--- config.mk ---
export PLATFORM = ihp-sg13g2
export DESIGN_NAME = joy_db9_scan_arbiter_flat
export DESIGN_NICKNAME = d
export VERILOG_FILES = /design/src/rtl/joy_db9_pkg.sv /design/src/rtl/joy_db9_scan_arbiter_if.sv /design/src/rtl/joy_tick_gen.sv /design/src/rtl/joy_db9_scan_arbiter.sv /design/src/flat_wrapper.sv
export SDC_FILE = /design/constraint.sdc
export NUM_CORES = 1
export LEC_CHECK = 0
export BUFFER_PORTS_ARGS = -buffer_cell sg13g2_buf_2
export CAP_MARGIN = 20
export CORE_ASPECT_RATIO = 1.25
export CORE_MARGIN = 22
export CORE_UTILIZATION = 50
export DETAILED_ROUTE_END_ITERATION = 6
export GPL_TIMING_DRIVEN = 0
export HOLD_SLACK_MARGIN = 0.05
export PLACE_DENSITY = 0.71
export SLEW_MARGIN = 25
export SYNTH_ARGS = -nofsm -noshare
export SYNTH_HDL_FRONTEND = slang
export SYNTH_SLANG_ARGS = --single-unit
--- constraint.sdc ---
create_clock -name CLOCK_50 -period 1.7 [get_ports CLOCK_50]
set_input_delay 0.17 -clock CLOCK_50 [delete_from_list [all_inputs] [get_ports CLOCK_50]]
set_output_delay 0.17 -clock CLOCK_50 [all_outputs]
set_load 0.01 [all_outputs]
--- src/rtl/joy_db9_pkg.sv ---
// Shared types and constants for the DB9/JAMMA joystick chain scanner.
// Holds the FSM states, default timing constants and the button bit positions in JOY_STATE.
package joy_db9_pkg;

  typedef enum logic [2:0] {
    StGap, StLoad, StSettle, StSlo, StShi, StDone, StExt
  } state_e;

  localparam int unsigned DefClkDiv   = 32;
  localparam int unsigned DefNbits    = 16;
  localparam int unsigned DefScanGap  = 64;
  localparam int unsigned DefDebounce = 2;
  localparam int unsigned DefExtIdle  = 256;

  // Bit positions in JOY_STATE; player 2 occupies the upper byte.
  localparam int unsigned P1Up    = 0;
  localparam int unsigned P1Down  = 1;
  localparam int unsigned P1Left  = 2;
  localparam int unsigned P1Right = 3;
  localparam int unsigned P1Fire1 = 4;
  localparam int unsigned P1Fire2 = 5;
  localparam int unsigned P2Up    = 8;
  localparam int unsigned P2Down  = 9;
  localparam int unsigned P2Left  = 10;
  localparam int unsigned P2Right = 11;
  localparam int unsigned P2Fire1 = 12;
  localparam int unsigned P2Fire2 = 13;

endpackage

--- src/rtl/joy_db9_scan_arbiter_if.sv ---
// Pin-side and core-side signals of the joystick chain scanner.
// master is the scanner itself; slave is the board/core side.
interface joy_db9_scan_arbiter_if #(
  parameter int unsigned NBITS = 16
);
  logic             ENABLE;
  logic             JOY_DATA;
  logic             JOY_CLK;
  logic             JOY_LOAD_N;
  logic             XJOY_CLK;
  logic             XJOY_LOAD_N;
  logic             XJOY_DATA;
  logic [NBITS-1:0] JOY_STATE;
  logic             FRAME_DONE;
  logic             CHANGED;
  logic             EXT_GRANT;

  modport master (
    input  ENABLE, JOY_DATA, XJOY_CLK, XJOY_LOAD_N,
    output JOY_CLK, JOY_LOAD_N, XJOY_DATA, JOY_STATE, FRAME_DONE, CHANGED, EXT_GRANT
  );

  modport slave (
    output ENABLE, JOY_DATA, XJOY_CLK, XJOY_LOAD_N,
    input  JOY_CLK, JOY_LOAD_N, XJOY_DATA, JOY_STATE, FRAME_DONE, CHANGED, EXT_GRANT
  );
endinterface

--- src/rtl/joy_tick_gen.sv ---
// Free-running prescaler: one-cycle tick every CLK_DIV clocks, on count CLK_DIV-1.
module joy_tick_gen #(
  parameter int unsigned CLK_DIV = 32
) (
  input  logic clk,
  input  logic rst_n,
  output logic tick
);
  localparam int unsigned CntW = (CLK_DIV > 1) ? $clog2(CLK_DIV) : 1;

  logic [CntW-1:0] cnt_q;

  assign tick = (cnt_q == CntW'(CLK_DIV - 1));

  always_ff @(posedge clk or negedge rst_n) begin
    if (!rst_n) begin
      cnt_q <= '0;
    end else if (tick) begin
      cnt_q <= '0;
    end else begin
      cnt_q <= cnt_q + CntW'(1);
    end
  end
endmodule

--- src/rtl/joy_db9_scan_arbiter.sv ---
// Scans the 74HC165 joystick chain, debounces it into JOY_STATE and hands the chain
// pins to an external scanner between frames when it asks for them.
module joy_db9_scan_arbiter
  import joy_db9_pkg::*;
#(
  parameter int unsigned CLK_DIV  = DefClkDiv,
  parameter int unsigned NBITS    = DefNbits,
  parameter int unsigned SCAN_GAP = DefScanGap,
  parameter int unsigned DEBOUNCE = DefDebounce,
  parameter int unsigned EXT_IDLE = DefExtIdle
) (
  input logic                    CLOCK_50,
  input logic                    RESET_N,
  joy_db9_scan_arbiter_if.master bus
);
  localparam int unsigned GapW  = $clog2(SCAN_GAP + 1);
  localparam int unsigned BitW  = $clog2(NBITS + 1);
  localparam int unsigned IdleW = $clog2(EXT_IDLE + 1);

  logic tick;

  joy_tick_gen #(
    .CLK_DIV(CLK_DIV)
  ) u_tick_gen (
    .clk  (CLOCK_50),
    .rst_n(RESET_N),
    .tick (tick)
  );

  state_e            fsm_q;
  logic [GapW-1:0]   gap_q;
  logic [BitW-1:0]   bit_q;
  logic [IdleW-1:0]  idle_q;
  logic [NBITS-1:0]  shreg_q, shadow_q, joy_state_q;
  logic [3:0]        dcnt_q;
  logic              clk_q, load_n_q, grant_q, req_q, frame_done_q, changed_q;
  logic [2:0]        xclk_q, xload_q;

  // Synchronisers feed edge detection only; the pin mux below uses the raw inputs.
  always_ff @(posedge CLOCK_50 or negedge RESET_N) begin
    if (!RESET_N) begin
      xclk_q  <= '0;
      xload_q <= '1;
    end else begin
      xclk_q  <= {xclk_q[1:0], bus.XJOY_CLK};
      xload_q <= {xload_q[1:0], bus.XJOY_LOAD_N};
    end
  end

  logic x_edge, x_req;
  assign x_edge = (xclk_q[2] ^ xclk_q[1]) | (xload_q[2] ^ xload_q[1]);
  assign x_req  = xload_q[2] & ~xload_q[1];

  logic [NBITS-1:0] frame_val, shadow_nxt;
  logic [3:0]       dcnt_nxt;
  logic             same, do_update;

  always_comb begin
    frame_val  = ~shreg_q;
    same       = (frame_val == shadow_q);
    shadow_nxt = same ? shadow_q : frame_val;
    if (!same) begin
      dcnt_nxt = 4'd1;
    end else if (dcnt_q == 4'hF) begin
      dcnt_nxt = dcnt_q;
    end else begin
      dcnt_nxt = dcnt_q + 4'd1;
    end
    do_update = (dcnt_nxt >= 4'(DEBOUNCE)) && (shadow_nxt != joy_state_q);
  end

  always_ff @(posedge CLOCK_50 or negedge RESET_N) begin
    if (!RESET_N) begin
      fsm_q        <= StGap;
      gap_q        <= '0;
      bit_q        <= '0;
      idle_q       <= '0;
      shreg_q      <= '0;
      shadow_q     <= '0;
      joy_state_q  <= '0;
      dcnt_q       <= '0;
      clk_q        <= 1'b0;
      load_n_q     <= 1'b1;
      grant_q      <= 1'b0;
      req_q        <= 1'b0;
      frame_done_q <= 1'b0;
      changed_q    <= 1'b0;
    end else begin
      frame_done_q <= 1'b0;
      changed_q    <= 1'b0;
      if (x_req && fsm_q != StExt) req_q <= 1'b1;
      unique case (fsm_q)
        StGap: begin
          if (req_q) begin
            fsm_q   <= StExt;
            grant_q <= 1'b1;
            req_q   <= 1'b0;
            idle_q  <= '0;
          end else if (tick) begin
            if (gap_q == GapW'(SCAN_GAP - 1)) begin
              if (bus.ENABLE) begin
                fsm_q    <= StLoad;
                load_n_q <= 1'b0;
                bit_q    <= '0;
              end
            end else begin
              gap_q <= gap_q + GapW'(1);
            end
          end
        end
        StLoad: if (tick) begin
          fsm_q    <= StSettle;
          load_n_q <= 1'b1;
        end
        StSettle: if (tick) fsm_q <= StSlo;
        StSlo: if (tick) begin
          shreg_q <= {shreg_q[NBITS-2:0], bus.JOY_DATA};
          bit_q   <= bit_q + BitW'(1);
          clk_q   <= 1'b1;
          fsm_q   <= StShi;
        end
        StShi: if (tick) begin
          clk_q <= 1'b0;
          fsm_q <= (bit_q == BitW'(NBITS)) ? StDone : StSlo;
        end
        StDone: begin
          frame_done_q <= 1'b1;
          shadow_q     <= shadow_nxt;
          dcnt_q       <= dcnt_nxt;
          if (do_update) begin
            joy_state_q <= shadow_nxt;
            changed_q   <= 1'b1;
          end
          if (req_q) begin
            fsm_q   <= StExt;
            grant_q <= 1'b1;
            req_q   <= 1'b0;
            idle_q  <= '0;
          end else begin
            fsm_q <= StGap;
            gap_q <= '0;
          end
        end
        StExt: begin
          if (x_edge) begin
            idle_q <= '0;
          end else if (tick) begin
            if (idle_q == IdleW'(EXT_IDLE - 1)) begin
              fsm_q   <= StGap;
              grant_q <= 1'b0;
              gap_q   <= '0;
            end else begin
              idle_q <= idle_q + IdleW'(1);
            end
          end
        end
        default: fsm_q <= StGap;
      endcase
    end
  end

  assign bus.JOY_CLK    = grant_q ? bus.XJOY_CLK : clk_q;
  assign bus.JOY_LOAD_N = grant_q ? bus.XJOY_LOAD_N : load_n_q;
  assign bus.XJOY_DATA  = bus.JOY_DATA;
  assign bus.JOY_STATE  = joy_state_q;
  assign bus.FRAME_DONE = frame_done_q;
  assign bus.CHANGED    = changed_q;
  assign bus.EXT_GRANT  = grant_q;
endmodule

--- src/flat_wrapper.sv ---
// flat-port wrapper written by rule: the top's interface ports become plain ports
module joy_db9_scan_arbiter_flat import joy_db9_pkg::*;
#(
  parameter int unsigned CLK_DIV  = DefClkDiv,
  parameter int unsigned NBITS    = DefNbits,
  parameter int unsigned SCAN_GAP = DefScanGap,
  parameter int unsigned DEBOUNCE = DefDebounce,
  parameter int unsigned EXT_IDLE = DefExtIdle
)
  (CLOCK_50, RESET_N, bus_ENABLE, bus_JOY_DATA, bus_XJOY_CLK, bus_XJOY_LOAD_N, bus_JOY_CLK, bus_JOY_LOAD_N, bus_XJOY_DATA, bus_JOY_STATE, bus_FRAME_DONE, bus_CHANGED, bus_EXT_GRANT);
  joy_db9_scan_arbiter_if #(.NBITS(NBITS)) bus_i ();
  input logic CLOCK_50;
  input logic RESET_N;
  input wire logic [$bits(bus_i.ENABLE)-1:0] bus_ENABLE;
  input wire logic [$bits(bus_i.JOY_DATA)-1:0] bus_JOY_DATA;
  input wire logic [$bits(bus_i.XJOY_CLK)-1:0] bus_XJOY_CLK;
  input wire logic [$bits(bus_i.XJOY_LOAD_N)-1:0] bus_XJOY_LOAD_N;
  output wire logic [$bits(bus_i.JOY_CLK)-1:0] bus_JOY_CLK;
  output wire logic [$bits(bus_i.JOY_LOAD_N)-1:0] bus_JOY_LOAD_N;
  output wire logic [$bits(bus_i.XJOY_DATA)-1:0] bus_XJOY_DATA;
  output wire logic [$bits(bus_i.JOY_STATE)-1:0] bus_JOY_STATE;
  output wire logic [$bits(bus_i.FRAME_DONE)-1:0] bus_FRAME_DONE;
  output wire logic [$bits(bus_i.CHANGED)-1:0] bus_CHANGED;
  output wire logic [$bits(bus_i.EXT_GRANT)-1:0] bus_EXT_GRANT;
  assign bus_i.ENABLE = bus_ENABLE;
  assign bus_i.JOY_DATA = bus_JOY_DATA;
  assign bus_i.XJOY_CLK = bus_XJOY_CLK;
  assign bus_i.XJOY_LOAD_N = bus_XJOY_LOAD_N;
  assign bus_JOY_CLK = bus_i.JOY_CLK;
  assign bus_JOY_LOAD_N = bus_i.JOY_LOAD_N;
  assign bus_XJOY_DATA = bus_i.XJOY_DATA;
  assign bus_JOY_STATE = bus_i.JOY_STATE;
  assign bus_FRAME_DONE = bus_i.FRAME_DONE;
  assign bus_CHANGED = bus_i.CHANGED;
  assign bus_EXT_GRANT = bus_i.EXT_GRANT;
  joy_db9_scan_arbiter #(.CLK_DIV(CLK_DIV), .NBITS(NBITS), .SCAN_GAP(SCAN_GAP), .DEBOUNCE(DEBOUNCE), .EXT_IDLE(EXT_IDLE)) u_core (.CLOCK_50(CLOCK_50), .RESET_N(RESET_N), .bus(bus_i));
endmodule
==> results_dict.tcl, run 1 <==
set metrics [dict create \
    status "finished, violations left" \
    violations "max-fanout violations" \
    synth_cell_types 32 \
    final-max-slew-violation-count 0 \
    initial_core_util_pct 50.80 \
    pre_cts_ws_ps -163.4 \
    worstRegToRegCells 15 \
    wl_per_cell_um 25.49 \
    critPathMaxStageDelay_ps 200 \
    gp_congestion 0.5010 \
    start_kind "register" \
    timing.reg2reg.setup_slack_ps 90 \
    hold_viol_final 0 \
    layout_worst_path_cycle_share_pct 94.77 \
    period_minus_slack_ps 1611 \
    cts_tree "done" \
    port_buffers 27 \
    syn_area_per_cell_sq_um 18.00 \
    synth_top_area_share_pct 53.98 \
    grt_overflow_total 0 \
    clk_latency_ps 300 \
    vias 3540 \
    synthMuxAreaShare_pct 4.084 \
    critPathRequiredTime_ps 1870 \
    ys_ff_latch 93 \
    max_cap_viol_count 0 \
    fp-row-count 38 \
    die_x_um 160.2 \
    htree_levels 4 \
    final-setup-viol-count 0 \
    yosysMostFrequentCell "dfrbpq_1" \
    layout_setup_ws_ps 88.95 \
    synth_simple_gate_area_share_pct 16.36 \
    critPathLaunch "u_core.shreg_q[4]" \
    utilization_pct 59.16 \
    diodes 0 \
    remaining_drc_errors 0 \
    hold_class "in -> reg" \
    synth_xor_xnor_area_share_pct 7.051 \
    clock_tree.root_cell "buf_8" \
    syn_area_sq_um 8441 \
    core_sq_um 16620 \
    grt_pass1_wl_um 22280 \
    cp_max_fo 6 \
    synth_comb_area_leader "simple AND/OR/NAND/NOR gates" \
    fillers 824 \
    drt_iter0_markers 179 \
    drive_gt1_share_pct 16.79 \
    dp.cells 526 \
    grt_pass1_vias 3453 \
    synthToLayoutAreaGrowth_pct 16.47 \
    drv_fanout 1 \
    ant_nets 0 \
    yosysTopAreaCell "dfrbpq_1" \
    yosysWarnings 1 \
    ir_drop_mv 11.52 \
    stdcell_area_sq_um 9830 \
    viasPerCell 6.321 \
    synth_common_cells "dfrbpq_1 (93), o21ai_1 (65), nand2_1 (57)" \
    crit_path_end_kind "register" \
    cellPowerDensity_nw_per_um2 640.1 \
    finClkSkew_ps 8.194 \
    cp_slowest_cell "nand4_1" \
    grt_max_degree 17 \
    grt_usage_pct 6.436 \
    ioPinCount 28 \
    synth_compound_area_share_pct 11.22 \
    synth_fp_nets 475 \
    clk_pin_slew_worst_paths_ps 30 \
    synthTopCellsByArea "dfrbpq_1 (54%), o21ai_1 (7.0%), nand2_1 (4.9%)" \
    endpoint "u_core.bus.CHANGED" \
    fmax_mhz 620.7 \
    syn_inst 469 \
    dpl_cell_area_sq_um 8903 \
    cts.path.max_buffers 2 \
    relSlewSlack_pct 85.94 \
    cp_cell_sequence "buf_2 -> xnor2_1 -> nor4_2 -> nand4_1 -> buf_1 -> buf_1 -> buf_1 -> buf_1 -> buf_1 -> buf_1 -> buf_1 -> buf_1 -> buf_1 -> nand2_1 -> nor2_1" \
    crit-reg2reg-capture "u_core.bus.CHANGED" \
    die_h_um 189.3 \
    cts-buffers-inserted 17 \
    antenna_found_initial 0 \
    synthFlopType "dfrbpq_1" \
    layoutNonFillerInstCount 560 \
    die-area_sq_um 30320 \
    dp_hpwl_um 10340 \
    cp.arrival_ps 1790 \
    firstDrtPassIters 4 \
    p_leak_nw 499.6 \
    yosysSeqAreaShare_pct 53.98 \
    cts_sinks 93 \
    worstSetupPathType "reg -> reg" \
    nWellTaps 0 \
    drt_wl_total_um 14280 \
    cp_common_cell "buf_1" \
    nets 565 \
    r2r-start "u_core.shreg_q[4]" \
    tightest_slew_ps 352.5 \
]
[through the flow]
step | power, mW | hold slack (ps) | setup TNS (ps)
after floorplan | 3.941 | 183.6 | 0
after global placement | 4.173 | 187.1 | 0
after detailed placement | 4.218 | 189.3 | -1273
after CTS | 6.301 | 62.69 | 0
after global routing | 6.532 | 65.43 | -12.27
final | 6.293 | 75.63 | 0
[kinds of logic after synthesis]
logic type	after synthesis
compound gates	97
xor+xnor	41
buf+inv	62
flops	93
mux	19
simple gates	157
[area by class of cell]
class                      count  area (sq um)  area share, %
buffer                        45         526.2          5.353
clock buffer                  17         749.3          7.623
clock inverter                 3         16.33         0.1661
inverter                      17         92.53         0.9413
multi-input combinational    314          3290          33.46
sequential                    93          4556          46.35
timing repair buffer          71         600.6          6.109
[sequential cells by signal, indices dropped and copies added (netlist names), 4 cells and up]
name                     count
u_core.u_tick_gen.cnt_q      5
u_core.gap_q                 7
u_core.bus.JOY_STATE        16
u_core.idle_q                9
u_core.shreg_q              16
u_core.dcnt_q                4
u_core.shadow_q             16
u_core.bit_q                 5
[placed cells by master (no fill, tap or decap), types with 3 or more instances in the layout]
cell type  synthesis  final
dfrbpq_1          93     93
o21ai_1           65     65
nand2_1           57     57
buf_2             19     53
buf_1             11     45
xnor2_1           24     24
inv_1             17     20
mux2_1            19     19
nand3_1           18     18
xor2_1            17     17
a21oi_1           16     16
buf_16             0     16
nor2_1            15     15
nand2b_1          11     11
buf_4              9     10
nand4_1            9      9
buf_8              6      7
nor4_1             8      7
and2_1             7      7
a221oi_1           6      6
nor3_1             7      6
nor2b_1            6      5
or2_1              5      5
a21o_1             5      5
or3_1              3      3
and3_1             3      3
a22oi_1            3      3
[where the power goes]
part	switching, mW	total, mW	internal, mW
Sequential	0.134	3.39	3.25
Combinational	0.451	0.854	0.403
Clock	0.641	2.05	1.41
Total	1.23	6.29	5.07
[worst min path at each step]
stage | from | to | cells past startpoint
after floorplan | u_core.xclk_q[0] | u_core.xclk_q[1] | 0
after global placement | u_core.xload_q[0] | u_core.xload_q[1] | 0
after detailed placement | u_core.xload_q[0] | u_core.xload_q[1] | 0
after CTS | bus_JOY_DATA | u_core.shreg_q[0] | 2
after global routing | bus_JOY_DATA | u_core.shreg_q[0] | 2
final | bus_JOY_DATA | u_core.shreg_q[0] | 2
[critical path, delay by kind of cell (launching register included)]
kind | cells | cell delay [ps]
xor gates and xnor gates | 1 | 130
and+or+nand+nor | 4 | 470
DFF | 1 | 160
buffers and inverters | 10 | 720
[metal layers]
layer	vias up	GRT usage [%]	part of all wire, %	wire length [um]
Metal3	97	8.877	39	5576
Metal2	1601	17.85	57	8104
Metal1	1842	-	-	-
Metal4	0	0.1351	4.2	595
Metal5	-	0	0	0
[what timing repair did]
| action | 4_1_cts | 5_1_grt |
|---|---|---|
| pin swaps | 0 | 4 |
| endpoints found under the setup margin | 8 | 27 |
| gates resized for setup | 2 | 8 |
| hold endpoints to repair | 2 | 0 |
| hold buffers | 2 | 0 |
| setup buffers | 0 | 12 |
(Power assumes the default switching activity.)
==> run 2, diff against run 1 <==
--- a/config.mk
+++ b/config.mk
@@ -8,7 +8,7 @@
 export BUFFER_PORTS_ARGS = -buffer_cell sg13g2_buf_2
 export CAP_MARGIN = 20
 export CORE_ASPECT_RATIO = 1.25
-export CORE_MARGIN = 22
+export CORE_MARGIN = 24
 export CORE_UTILIZATION = 50
 export DETAILED_ROUTE_END_ITERATION = 6
 export GPL_TIMING_DRIVEN = 0
==> run 2 against run 1 <==
Compared with the run above:
- the run still ends with max-fanout violations unresolved
- sequential cell count unchanged
- sequential power about the same
- combinational power down 1%
- final cell count down 1.6%
- register-to-register slack better by 20 ps
- worst hold slack worse by 4.9 ps
- utilization up 1.0 points
- clock power about the same
- global-route usage down 0.17 points
- total power down 0.17%
- setup slack better by 22 ps
- final area down 0.57%
- critical endpoint is now u_core.bus.JOY_STATE[13]
==> results_dict.tcl, run 2 (same netlist as run 1, synthesis figures left out) <==
set metrics [dict create \
    initial_core_util_pct 51.95 \
    clock_tree.root_cell "buf_8" \
    clk_pin_slew_worst_paths_ps 30 \
    status "finished, violations left" \
    r2r-start "u_core.shreg_q[4]" \
    layoutNonFillerInstCount 551 \
    ant_nets 0 \
    grt_pass1_vias 3490 \
    grt_util_metal2_pct 17.29 \
    cp_cell_sequence "buf_2 -> xor2_1 -> nand4_1 -> nor3_2 -> nand4_1 -> buf_2 -> buf_4 -> buf_1 -> o21ai_1" \
    gp_congestion 0.4712 \
    worstRegToRegCells 9 \
    grt_max_degree 17 \
    final-setup-viol-count 0 \
    cp_max_fo 8 \
    final-max-slew-violation-count 0 \
    firstDrtPassIters 4 \
    violations "max-fanout violations" \
    core_sq_um 16250 \
    fillers 842 \
    ir_drop_mv 6.787 \
    fmax_mhz 629.3 \
    relSlewSlack_pct 86.41 \
    use_metal3_pct 8.698 \
    critPathMaxStageDelay_ps 240 \
    combPwrFrac_pct 13.4 \
    cts-buffers-inserted 17 \
    cp.arrival_ps 1740 \
    timing.reg2reg.setup_slack_ps 110 \
    most-common-layout-cells "dfrbpq_1 (93), o21ai_1 (65), nand2_1 (57), buf_2 (54), buf_1 (35)" \
    drt_wl_total_um 14210 \
    drt_iter0_markers 236 \
    vias 3532 \
    drv_fanout 1 \
    hold_class "in -> reg" \
    fin_total_pwr_mw 6.282 \
    utilization_pct 60.16 \
    max_cap_viol_count 0 \
    power.share.sequential_pct 53.9 \
    remaining_drc_errors 0 \
    worstSetupPathType "reg -> reg" \
    cp_slowest_cell "nand4_1" \
    critPathRequiredTime_ps 1860 \
    grt_usage_pct 6.263 \
    cts_tree "done" \
    crit_path_end_kind "register" \
    start_kind "register" \
    busiest_layer "Metal2" \
    fp-row-count 37 \
    switchingPower_mw 1.224 \
    hold_path_end "u_core.shreg_q[0]" \
    nWellTaps 0 \
    final_common_cell "dfrbpq_1" \
    die_x_um 164.2 \
    path_buf_inv 4 \
    min_from "bus_JOY_DATA" \
    cts_sinks 93 \
    p_int_mw 5.058 \
    crit-reg2reg-capture "u_core.bus.JOY_STATE[13]" \
    htree_levels 4 \
    hold_viol_final 0 \
    p_leak_nw 471.9 \
    rsz0062_at_grt "false" \
    nets 556 \
    layout_worst_path_cycle_share_pct 93.47 \
    period_minus_slack_ps 1589 \
    hold_path_depth 2 \
    wl_per_cell_um 25.79 \
    cts.path.max_buffers 2 \
    dp_hpwl_um 10720 \
    critPathTopFamily "simple AND/OR/NAND/NOR gates" \
    use_metal4_pct 0.04297 \
    netSwitchingFraction_pct 19.48 \
    diodes 0 \
    synthToLayoutAreaGrowth_pct 15.80 \
    setup-tns-final_ps 0 \
    dp.cells 526 \
    clockPowerShare_pct 32.7 \
    clk_latency_ps 300 \
    cellPowerDensity_nw_per_um2 642.7 \
    viasPerCell 6.410 \
    drive_gt1_share_pct 17.42 \
    antenna_found_initial 0 \
    die-area_sq_um 31740 \
    tightest_slew_ps 340.7 \
    grt_pass1_wl_um 22480 \
    die_h_um 193.3 \
    grt_overflow_total 0 \
    ioPinCount 28 \
    port_buffers 27 \
    finClkSkew_ps 4.352 \
]
==> run 2: worst max path at each step <==
stage	slack (ps)	end	depth (start not counted)	start
floorplan	360	u_core.gap_q[2]	10	u_core.idle_q[0]
global placement	140	u_core.bus.JOY_STATE[3]	1	RESET_N
detailed placement	-180	u_core.shreg_q[11]	10	u_core.fsm_q[1]
CTS	2	u_core.shreg_q[11]	10	u_core.fsm_q[1]
global route	20	u_core.shreg_q[10]	10	u_core.fsm_q[1]
finish	110	u_core.bus.JOY_STATE[13]	9	u_core.shreg_q[4]
==> run 2: what timing repair did <==
action                                  CTS  global route
endpoints found under the setup margin    8            28
pin swaps                                 0             3
endpoints found under the hold margin     2             0
hold buffers                              2             0
resized for setup                         2            10
setup buffers                             0             3
==> run 2: routing by layer <==
| layer | vias to the layer above | share of wire (%) | wire, um |
|---|---|---|---|
| Metal5 | - | 0.014 | 2 |
| Metal1 | 1826 | - | - |
| Metal4 | 2 | 2.8 | 398 |
| Metal2 | 1640 | 57 | 8163 |
| Metal3 | 64 | 40 | 5645 |
==> run 2: cell type report <==
| type | instances | area, sq um | share of cell area, % |
|---|---|---|---|
| Clock inverter | 3 | 16.33 | 0.1671 |
| Sequential cell | 93 | 4556 | 46.61 |
| Inverter | 17 | 92.53 | 0.9467 |
| Buffer | 45 | 524.4 | 5.365 |
| Timing Repair Buffer | 62 | 538.9 | 5.513 |
| Multi-Input combinational cell | 314 | 3297 | 33.73 |
| Clock buffer | 17 | 749.3 | 7.667 |
==> run 2: through the flow <==
step / cell area (sq um) / hold slack [ps] / setup WS (ps)
finish: 9774 / 70.78 / 111.0
global route: 9774 / 60.09 / 20.00
CTS: 9705 / 58.31 / 1.653
detailed placement: 8903 / 189.8 / -177.4
global placement: 8686 / 184.0 / 136.8
floorplan: 8441 / 183.6 / 357.4
==> run 2: power groups by stage <==
stage / Sequential (mW) / Clock, mW / Combinational [mW]
floorplan: 3.40 / 0 / 0.541
global placement: 3.40 / 0 / 0.768
detailed placement: 3.41 / 0 / 0.814
CTS: 3.38 / 2.10 / 0.821
global route: 3.41 / 2.17 / 0.928
finish: 3.38 / 2.06 / 0.844
